## config.mk

```make
export PLATFORM = ihp-sg13g2
export DESIGN_NAME = config_block_loader_flat
export DESIGN_NICKNAME = d
export VERILOG_FILES = /design/src/rtl/config_block_loader_if.sv /design/src/rtl/config_block_loader.sv /design/src/flat_wrapper.sv
export SDC_FILE = /design/constraint.sdc
export NUM_CORES = 1
export LEC_CHECK = 0
export ABC_AREA = 1
export BUFFER_PORTS_ARGS = -buffer_cell sg13g2_buf_2
export CAP_MARGIN = 10
export CORE_ASPECT_RATIO = 1.5
export CORE_MARGIN = 30
export CORE_UTILIZATION = 38
export DETAILED_ROUTE_END_ITERATION = 8
export PLACE_DENSITY = 0.6
export SYNTH_ARGS = -nofsm -noshare
export SYNTH_HDL_FRONTEND = slang
export SYNTH_SLANG_ARGS = --single-unit
export TNS_END_PERCENT = 20
```

## constraint.sdc

```tcl
create_clock -name clk -period 1.4 [get_ports clk]
set_input_delay 0.42 -clock clk [delete_from_list [all_inputs] [get_ports clk]]
set_output_delay 0.42 -clock clk [all_outputs]
set_load 0.1 [all_outputs]
```

## src/rtl/config_block_loader_if.sv

```systemverilog
// Handshake and latch-bus signals between the chip config port and the block loader.
// The master drives the serial bitstream; the slave (loader) drives the latch bus.
interface config_block_loader_if #(
  parameter int MEM_SIZE   = 16,
  parameter int NUM_BLOCKS = 4
);
  logic                  cfg_start;
  logic                  cfg_bit;
  logic                  cfg_valid;
  logic                  cfg_ready;
  logic [MEM_SIZE-1:0]   config_in;
  logic [NUM_BLOCKS-1:0] comb_set;
  logic                  cfg_busy;
  logic                  cfg_done;

  modport master (
    output cfg_start, cfg_bit, cfg_valid,
    input  cfg_ready, config_in, comb_set, cfg_busy, cfg_done
  );

  modport slave (
    input  cfg_start, cfg_bit, cfg_valid,
    output cfg_ready, config_in, comb_set, cfg_busy, cfg_done
  );
endinterface

```

## src/rtl/config_block_loader.sv

```systemverilog
// Serial bitstream to LUT latch-block loader: assembles MEM_SIZE-bit words LSB-first
// and strobes one comb_set per block, in block order, while config_in holds the word.
module config_block_loader #(
  parameter int MEM_SIZE   = 16,
  parameter int NUM_BLOCKS = 4,
  parameter int SET_CYCLES = 1
) (
  input  logic clk,
  input  logic rst,
  config_block_loader_if.slave cfg
);
  localparam int BIT_W = (MEM_SIZE   > 1) ? $clog2(MEM_SIZE)   : 1;
  localparam int BLK_W = (NUM_BLOCKS > 1) ? $clog2(NUM_BLOCKS) : 1;
  localparam int SET_W = (SET_CYCLES > 1) ? $clog2(SET_CYCLES) : 1;

  localparam logic [BIT_W-1:0] BIT_LAST = BIT_W'(MEM_SIZE - 1);
  localparam logic [BLK_W-1:0] BLK_LAST = BLK_W'(NUM_BLOCKS - 1);
  localparam logic [SET_W-1:0] SET_LAST = SET_W'(SET_CYCLES - 1);

  typedef enum logic [1:0] {IDLE, SHIFT, COMMIT, DONE} state_t;

  state_t                state_q, state_d;
  logic [MEM_SIZE-1:0]   shreg_q;
  logic [MEM_SIZE-1:0]   word_q;
  logic [BIT_W-1:0]      bit_cnt_q;
  logic [BLK_W-1:0]      blk_idx_q;
  logic [SET_W-1:0]      set_cnt_q;
  logic [NUM_BLOCKS-1:0] strobe;
  logic                  accept;
  logic [MEM_SIZE-1:0]   shreg_next;

  assign accept     = cfg.cfg_valid && (state_q == SHIFT);
  assign shreg_next = {cfg.cfg_bit, shreg_q[MEM_SIZE-1:1]};

  always_ff @(posedge clk) begin
    if (rst) state_q <= IDLE;
    else     state_q <= state_d;
  end

  always_comb begin
    state_d = state_q;
    case (state_q)
      IDLE:   if (cfg.cfg_start) state_d = SHIFT;
      SHIFT:  if (accept && (bit_cnt_q == BIT_LAST)) state_d = COMMIT;
      COMMIT: if (set_cnt_q == SET_LAST)
                state_d = (blk_idx_q == BLK_LAST) ? DONE : SHIFT;
      DONE:   if (cfg.cfg_start) state_d = SHIFT;
      default: state_d = IDLE;
    endcase
  end

  // word_q is only loaded on the edge into COMMIT, so it stays put through the
  // strobe and the whole next word's shift phase, covering the latch hold time.
  always_ff @(posedge clk) begin
    if (rst) begin
      shreg_q   <= '0;
      word_q    <= '0;
      bit_cnt_q <= '0;
      blk_idx_q <= '0;
      set_cnt_q <= '0;
    end else begin
      case (state_q)
        IDLE, DONE: begin
          if (cfg.cfg_start) begin
            bit_cnt_q <= '0;
            blk_idx_q <= '0;
          end
        end
        SHIFT: begin
          if (accept) begin
            shreg_q <= shreg_next;
            if (bit_cnt_q == BIT_LAST) begin
              word_q    <= shreg_next;
              bit_cnt_q <= '0;
              set_cnt_q <= '0;
            end else begin
              bit_cnt_q <= bit_cnt_q + 1'b1;
            end
          end
        end
        COMMIT: begin
          if (set_cnt_q == SET_LAST) begin
            set_cnt_q <= '0;
            if (blk_idx_q != BLK_LAST) blk_idx_q <= blk_idx_q + 1'b1;
          end else begin
            set_cnt_q <= set_cnt_q + 1'b1;
          end
        end
        default: ;
      endcase
    end
  end

  always_comb begin
    strobe = '0;
    if (state_q == COMMIT) strobe[blk_idx_q] = 1'b1;
  end

  assign cfg.comb_set  = strobe;
  assign cfg.config_in = word_q;
  assign cfg.cfg_ready = (state_q == SHIFT);
  assign cfg.cfg_busy  = (state_q == SHIFT) || (state_q == COMMIT);
  assign cfg.cfg_done  = (state_q == DONE);
endmodule
```

## src/flat_wrapper.sv

```systemverilog
// flat-port wrapper written by rule: the top's interface ports become plain ports
module config_block_loader_flat 
#(
  parameter int MEM_SIZE   = 16,
  parameter int NUM_BLOCKS = 4,
  parameter int SET_CYCLES = 1
)
  (clk, rst, cfg_cfg_start, cfg_cfg_bit, cfg_cfg_valid, cfg_cfg_ready, cfg_config_in, cfg_comb_set, cfg_cfg_busy, cfg_cfg_done);
  config_block_loader_if #(.MEM_SIZE(MEM_SIZE), .NUM_BLOCKS(NUM_BLOCKS)) cfg_i ();
  input  logic clk;
  input  logic rst;
  input wire logic [$bits(cfg_i.cfg_start)-1:0] cfg_cfg_start;
  input wire logic [$bits(cfg_i.cfg_bit)-1:0] cfg_cfg_bit;
  input wire logic [$bits(cfg_i.cfg_valid)-1:0] cfg_cfg_valid;
  output wire logic [$bits(cfg_i.cfg_ready)-1:0] cfg_cfg_ready;
  output wire logic [$bits(cfg_i.config_in)-1:0] cfg_config_in;
  output wire logic [$bits(cfg_i.comb_set)-1:0] cfg_comb_set;
  output wire logic [$bits(cfg_i.cfg_busy)-1:0] cfg_cfg_busy;
  output wire logic [$bits(cfg_i.cfg_done)-1:0] cfg_cfg_done;
  assign cfg_i.cfg_start = cfg_cfg_start;
  assign cfg_i.cfg_bit = cfg_cfg_bit;
  assign cfg_i.cfg_valid = cfg_cfg_valid;
  assign cfg_cfg_ready = cfg_i.cfg_ready;
  assign cfg_config_in = cfg_i.config_in;
  assign cfg_comb_set = cfg_i.comb_set;
  assign cfg_cfg_busy = cfg_i.cfg_busy;
  assign cfg_cfg_done = cfg_i.cfg_done;
  config_block_loader #(.MEM_SIZE(MEM_SIZE), .NUM_BLOCKS(NUM_BLOCKS), .SET_CYCLES(SET_CYCLES)) u_core (.clk(clk), .rst(rst), .cfg(cfg_i));
endmodule
```

==> flow_summary_export.csv, run 1 <==
group,metric,value,unit
outcome,status,"complete, no violations",
final_layout,final_cell_mix,"a21oi_1 (41), tiehi (39), dfrbpq_1 (37), inv_1 (34), o21ai_1 (32)",
placement,numPortBuffers,27,
die,num_io_pins,28,
final_layout,antenna_cells,0,
setup_path,critPathMaxFanout,4,
routing,drcViolationCount,0,
final_layout,fin_nets,285,
die,die_y,172,µm
yosys,synth_compound_area_share,20.8,%
clocking,insertion_delay,0.22,ns
final_layout,fillCellCount,499,
placement,gp_congestion,0.495,
setup_path,max_stage_delay,0.22,ns
yosys,avgSynthCellArea,16.2,µm²
power_and_ir_drop,clockPowerShare,20.9,%
timing,post-route-period-util,95.5,%
yosys,synth_area,3180,µm²
clocking,cts_buffers,9,
yosys,ys_ff_latch,39,
yosys,synth_xor_area_share,0.456,%
power_and_ir_drop,pwr_density_cell,562,nW/µm²
power_and_ir_drop,power.internal,0.00185,W
timing,tns,0,ns
clocking,h-tree-depth,3,
setup_path,cp.required,0.98,ns
yosys,yosysWarnings,1,
die,num_rows,29,
die,die_w,135,µm
global_route,track_usage,3.24,%
power_and_ir_drop,p_leak,277,nW
timing,drv_slew,0,
global_route,grt.overflow.total,0,
global_route,grt_max_degree,9,
global_route,antenna_found_initial,0,
timing,tightestPinTransition,0.222,ns
yosys,synth_comb_area_leader,"compound AO/OA/AOI/OAI gates",
clocking,clock_sinks,39,
final_layout,final_common_cell,"a21oi_1",
setup_path,crit_family,"buffers and inverters",
yosys,ys_seq_area_share,60.0,%
power_and_ir_drop,p_seq_share,71.3,%
yosys,yosysUniqueCellTypes,20,
final_layout,syn_to_final_growth,24.3,%
yosys,synthMuxAreaShare,0,%
routing,vias_per_cell,4.89,
timing,fin_crit,1.34,ns
placement,dp_hpwl,4.15,mm
global_route,grt_pass1_wl,8.21,mm
die,coreArea,8160,µm²
routing,drtPass1Iterations,4,
clocking,clockBufferDepth,2,
timing,hold_viol,0,
routing,wl_per_cell,18.3,µm
power_and_ir_drop,p_sw,0.000377,W
setup_path,worstSetupPathType,"register to output pin",
clocking,clk_pin_slew,0.04,ns
yosys,synth_cells,196,
timing,relSlewSlack,91.1,%
die,start_util,39.0,%
timing,fmax,748,MHz
min_path,min_path_type,"register to register",
power_and_ir_drop,p_total,0.00223,W
power_and_ir_drop,pwr-share-comb,7.8,%
yosys,synth-simple-area-share,9.63,%
timing,setup_viol,0,
final_layout,ff_latch_area,1910,µm²
routing,vias,1363,
clocking,tritoncts,"built",
setup_path,crit_chain,"inv_4 > nor3_1 > inv_1 > nor2_1 > buf_8",
routing,drt_iter0_markers,52,
final_layout,multi_input_area,991,µm²
setup_path,crit_path_top_delay_cell,"dfrbpq_2",
routing,antenna_left,0,
setup_path,cp_num_buf_inv,3,
power_and_ir_drop,swShare,17.0,%
min_path,min_from,"u_core.cfg.config_in[9]$_SDFFE_PP0P_",
setup_path,crit_path_start_kind,"register",
timing,rsz0062_at_grt,"yes",
timing,drv_fanout,0,
power_and_ir_drop,max-vdd-ir-drop,4.20,mV
setup_path,cp.arrival,0.92,ns
setup_path,cp-end-kind,"output pin",
timing,fin_skew,0.00399,ns
final_layout,drive_gt1_share,17.2,%
routing,routed_wl,5.11,mm
run,drv_cap,0,
setup_path,worstReg2RegStart,"u_core.state_q[0]$_SDFFE_PP0P_",
yosys,ys.flop_type,"dfrbpq_1",
clocking,root_buffer,"buf_4",
global_route,grt_pass1_vias,1415,
die,nWellTaps,0,
die,die_area,23200,µm²
setup_path,startpoint,"u_core.state_q[1]$_SDFFE_PP0P_",
-- routing by layer --
layer / routed length (µm) / global-route usage [%] / part of all wire, % / vias to the layer above
Metal2: 2900 / 8.28 / 57 / 558
Metal5: 0 / 0 / 0 / -
Metal3: 2140 / 5.05 / 42 / 13
Metal4: 66 / 0 / 1.3 / 0
Metal1: - / - / - / 792
-- Yosys cell counts (2+ instances only) --
cell / instances / share of area (%)
nor2_1: 8 / 1.8
nand3_1: 5 / 1.4
nor2b_1: 2 / 0.57
o21ai_1: 32 / 9.1
nand2_1: 17 / 3.9
a21oi_1: 41 / 12
buf_4: 2 / 0.91
buf_2: 3 / 0.85
inv_1: 33 / 5.6
nand2b_1: 2 / 0.57
buf_1: 4 / 0.91
dfrbpq_1: 39 / 60
-- power by group through the flow --
stage | logic (W) | clock network (W) | registers (W)
after floorplan | 0.000133 | 0 | 0.00160
after global placement | 0.000170 | 0 | 0.00160
after detailed placement | 0.000170 | 0 | 0.00160
after CTS | 0.000171 | 0.000487 | 0.00158
after global routing | 0.000194 | 0.000530 | 0.00159
final | 0.000174 | 0.000465 | 0.00159
-- cell families after synthesis --
logic type / Yosys count
flip-flops: 39
AO/OA/AOI/OAI: 73
other: 1
XOR/XNOR: 1
AND/OR/NAND/NOR: 38
buffers and inverters: 44
-- cell type report --
| class | instances | share of cell area [%] |
|---|---|---|
| clock inverters | 1 | 0.137 |
| multi-input cells | 112 | 25.0 |
| tie cells | 39 | 7.15 |
| repair buffers | 44 | 11.0 |
| inverters | 35 | 5.00 |
| clock buffers | 9 | 3.30 |
| flip-flops and latches | 39 | 48.4 |
-- flip-flops by register name, indices dropped and copies added (netlist names) --
name and flops:
u_core.cfg.config_in 16, u_core.shreg_q 15, u_core.bit_cnt_q 4, u_core.blk_idx_q 2, u_core.state_q 2
-- worst min-delay path, stage by stage (launching register included) --
cell      delay (ns)
dfrbpq_1        0.18
inv_1           0.03
a21oi_1         0.05
-- timing repair --
action                                  CTS  global route
hold buffers                              0             0
resized for setup                         5             6
pin swaps                                 0             1
setup buffers                             0             1
endpoints found under the hold margin     0             0
endpoints found under the setup margin    4             4
-- final timing paths --
check / cells after the start / endpoint / slack (ns)
worst max-delay path: 5 / cfg_comb_set[0] / 0.06
worst min register to register: 2 / u_core.cfg.config_in[9]$_SDFFE_PP0P_ / 0.29
worst min-delay path: 2 / u_core.cfg.config_in[9]$_SDFFE_PP0P_ / 0.29
worst max register to register: 7 / u_core.cfg.config_in[14]$_SDFFE_PP0P_ / 0.37
-- per-stage QoR --
step / cells / utilization [%] / hold WS (ns) / area, µm² / setup WS, ns
final: 279 / 48.5 / 0.285 / 3960 / 0.0631
after global routing: 279 / 48.5 / 0.303 / 3960 / -0.0444
after CTS: 278 / 48.0 / 0.290 / 3920 / 0.00219
after detailed placement: 268 / 46.0 / 0.277 / 3750 / 0.168
after global placement: 268 / 46.0 / 0.277 / 3750 / 0.194
after floorplan: 234 / - / 0.269 / 3460 / -0.0398
Power figures use the tool's default switching activity.
==> run 2: changes to the inputs <==
--- a/config.mk
+++ b/config.mk
@@ -6,12 +6,14 @@
 export NUM_CORES = 1
 export LEC_CHECK = 0
 export ABC_AREA = 1
+export ABC_CLOCK_PERIOD_IN_PS = 1400
 export BUFFER_PORTS_ARGS = -buffer_cell sg13g2_buf_2
 export CAP_MARGIN = 10
 export CORE_ASPECT_RATIO = 1.5
 export CORE_MARGIN = 30
 export CORE_UTILIZATION = 38
 export DETAILED_ROUTE_END_ITERATION = 8
+export GPL_TIMING_DRIVEN = 0
 export PLACE_DENSITY = 0.6
 export SYNTH_ARGS = -nofsm -noshare
 export SYNTH_HDL_FRONTEND = slang
==> run 2 against run 1 <==
  * Sequential share of layout area is 0.44 points lower
  * Final area is 0.92% higher
  * Worst hold slack better by 0.0012 ns
  * Total power is 0.94% higher
  * Worst setup slack better by 0.033 ns
  * Largest power group unchanged
  * Die area stayed put
  * First-iteration DRC count is 13% higher
  * Flip-flop and latch count stayed put
  * Routed wire length is 6.4% higher
==> flow_summary_export.csv, run 2 (synthesis gave the netlist of run 1 again) <==
group,metric,value,unit
setup_path,crit_chain,"inv_4 > nor3_1 > inv_1 > nor2b_2 > buf_4",
final_layout,syn_to_final_growth,25.5,%
final_layout,fillCellCount,514,
clocking,root_buffer,"buf_4",
placement,dp_hpwl,4.29,mm
timing,post-route-period-util,93.1,%
timing,relSlewSlack,91.1,%
routing,vias_per_cell,4.82,
final_layout,final_util,49.0,%
die,die_area,23200,µm²
routing,dr.max_layer_used,"Metal4",
global_route,grt_pass1_wl,8.59,mm
outcome,status,"complete, no violations",
die,nWellTaps,0,
die,num_io_pins,28,
routing,antenna_left,0,
placement,dp.cells,269,
routing,drtPass1Iterations,4,
timing,fmax,767,MHz
setup_path,cp.required,0.98,ns
routing,drcViolationCount,0,
clocking,cts_hold_buf,0,
routing,drt-metal2-wl,3.04,mm
routing,wl_metal4,149,µm
final_layout,fin_nets,289,
clocking,clk_pin_slew,0.04,ns
final_layout,drive_gt1_share,18.0,%
setup_path,crit_path_top_delay_cell,"dfrbpq_2",
power_and_ir_drop,pwr_density_cell,562,nW/µm²
timing,drv_fanout,0,
min_path,hold_depth,2,
timing,fin_crit,1.30,ns
die,num_rows,29,
routing,wl_metal3,2.24,mm
power_and_ir_drop,p_leak,271,nW
routing,wl_per_cell,19.2,µm
setup_path,reg2reg_to,"u_core.cfg.config_in[9]$_SDFFE_PP0P_",
timing,setup_viol,0,
timing,rsz0062_at_grt,"no",
setup_path,max_stage_delay,0.22,ns
min_path,min_from,"u_core.cfg.config_in[10]$_SDFFE_PP0P_",
placement,numPortBuffers,27,
final_layout,final_cell_mix,"a21oi_1 (41), tiehi (39), dfrbpq_1 (37), inv_1 (34), o21ai_1 (32)",
power_and_ir_drop,max-vdd-ir-drop,3.70,mV
setup_path,reg2reg_slack,0.16,ns
timing,tns,0,ns
setup_path,worstReg2RegStart,"u_core.state_q[0]$_SDFFE_PP0P_",
final_layout,final_common_cell,"a21oi_1",
global_route,antenna_found_initial,0,
setup_path,cp-end-kind,"output pin",
clocking,insertion_delay,0.22,ns
setup_path,worstSetupPathType,"register to output pin",
min_path,hold_path_end,"u_core.cfg.config_in[10]$_SDFFE_PP0P_",
final_layout,layout.cells.non_filler,283,
setup_path,crit_path_start_kind,"register",
timing,hold_viol,0,
global_route,grt_pass1_vias,1435,
global_route,grt.overflow.total,0,
routing,routed_wl,5.43,mm
die,coreArea,8160,µm²
routing,drt_iter0_markers,59,
final_layout,largest_reg_flops,16,
global_route,track_usage,3.47,%
clocking,cts_buffers,9,
setup_path,cp.arrival,0.88,ns
setup_path,rr_worst_depth,9,
timing,drv_slew,0,
routing,vias,1365,
timing,tightestPinTransition,0.222,ns
clocking,clockBufferDepth,2,
die,start_util,39.0,%
power_and_ir_drop,p_total,0.00225,W
clocking,clock_sinks,39,
setup_path,critPathMaxFanout,4,
min_path,min_path_type,"register to register",
run,drv_cap,0,
die,die_y,172,µm
clocking,tritoncts,"built",
global_route,grt_max_degree,9,
timing,fin_skew,0.00450,ns
clocking,h-tree-depth,3,
die,die_w,135,µm
placement,gp_congestion,0.490,
final_layout,antenna_cells,0,
-- run 2: cell count changes in the layout (fill, tap and decap cells not counted) --
cell	before	now
buf_1	14	15
buf_4	10	13
buf_8	4	3
buf_2	25	26
-- run 2: stage by stage --
stage / worst slack, ns / instance area (µm²) / hold slack [ns]
after global placement: 0.100 / 3710 / 0.276
after global routing: 0.0211 / 4000 / 0.307
after CTS: 0.00310 / 3940 / 0.292
final: 0.0963 / 4000 / 0.287
after floorplan: -0.0398 / 3460 / 0.269
after detailed placement: -0.172 / 3770 / 0.280
-- run 2: report_power, final --
| part | switching (W) | internal [W] |
|---|---|---|
| clock | 0.000239 | 0.000237 |
| combinational | 0.000132 | 0.0000537 |
| sequential | 0.0000211 | 0.00156 |
-- run 2: worst max-delay path by stage --
stage | from | to | slack, ns | depth (start not counted)
CTS | u_core.state_q[1]$_SDFFE_PP0P_ | cfg_comb_set[0] | 0.003 | 5
global placement | cfg_cfg_valid | u_core.cfg.config_in[9]$_SDFFE_PP0P_ | 0.10 | 7
detailed placement | cfg_cfg_valid | u_core.shreg_q[2]$_SDFFE_PP0P_ | -0.17 | 9
finish | u_core.state_q[1]$_SDFFE_PP0P_ | cfg_comb_set[2] | 0.1 | 5
floorplan | u_core.state_q[1]$_SDFFE_PP0P_ | cfg_comb_set[0] | -0.04 | 4
global route | u_core.state_q[1]$_SDFFE_PP0P_ | cfg_comb_set[3] | 0.02 | 5
-- run 2: worst max-delay path, delay by kind of cell (launching register included) --
family	cells	cell delay (ns)
buffers and inverters	3	0.30
DFF	1	0.22
and+or+nand+nor	2	0.15
-- run 2: repair_timing --
action / CTS / global route
resized for setup: 3 / 9
setup buffers: 3 / 1
endpoints found under the setup margin: 3 / 6
pin swaps: 0 / 1
-- run 2: final cells by class --
cell class	instances	area [µm²]	area share, %
multi-input combinational	112	991	24.8
buffer	9	85.3	2.13
tie	39	283	7.08
timing repair buffer	39	388	9.72
inverter	35	198	4.95
sequential	39	1910	47.9
clock inverter	1	5.44	0.136
clock buffer	9	131	3.27
-- run 2: metal layers --
metal,vias to the layer above,track usage [%]
Metal4,0,0
Metal1,803,-
Metal2,538,9.22
Metal5,-,0
Metal3,24,5.13
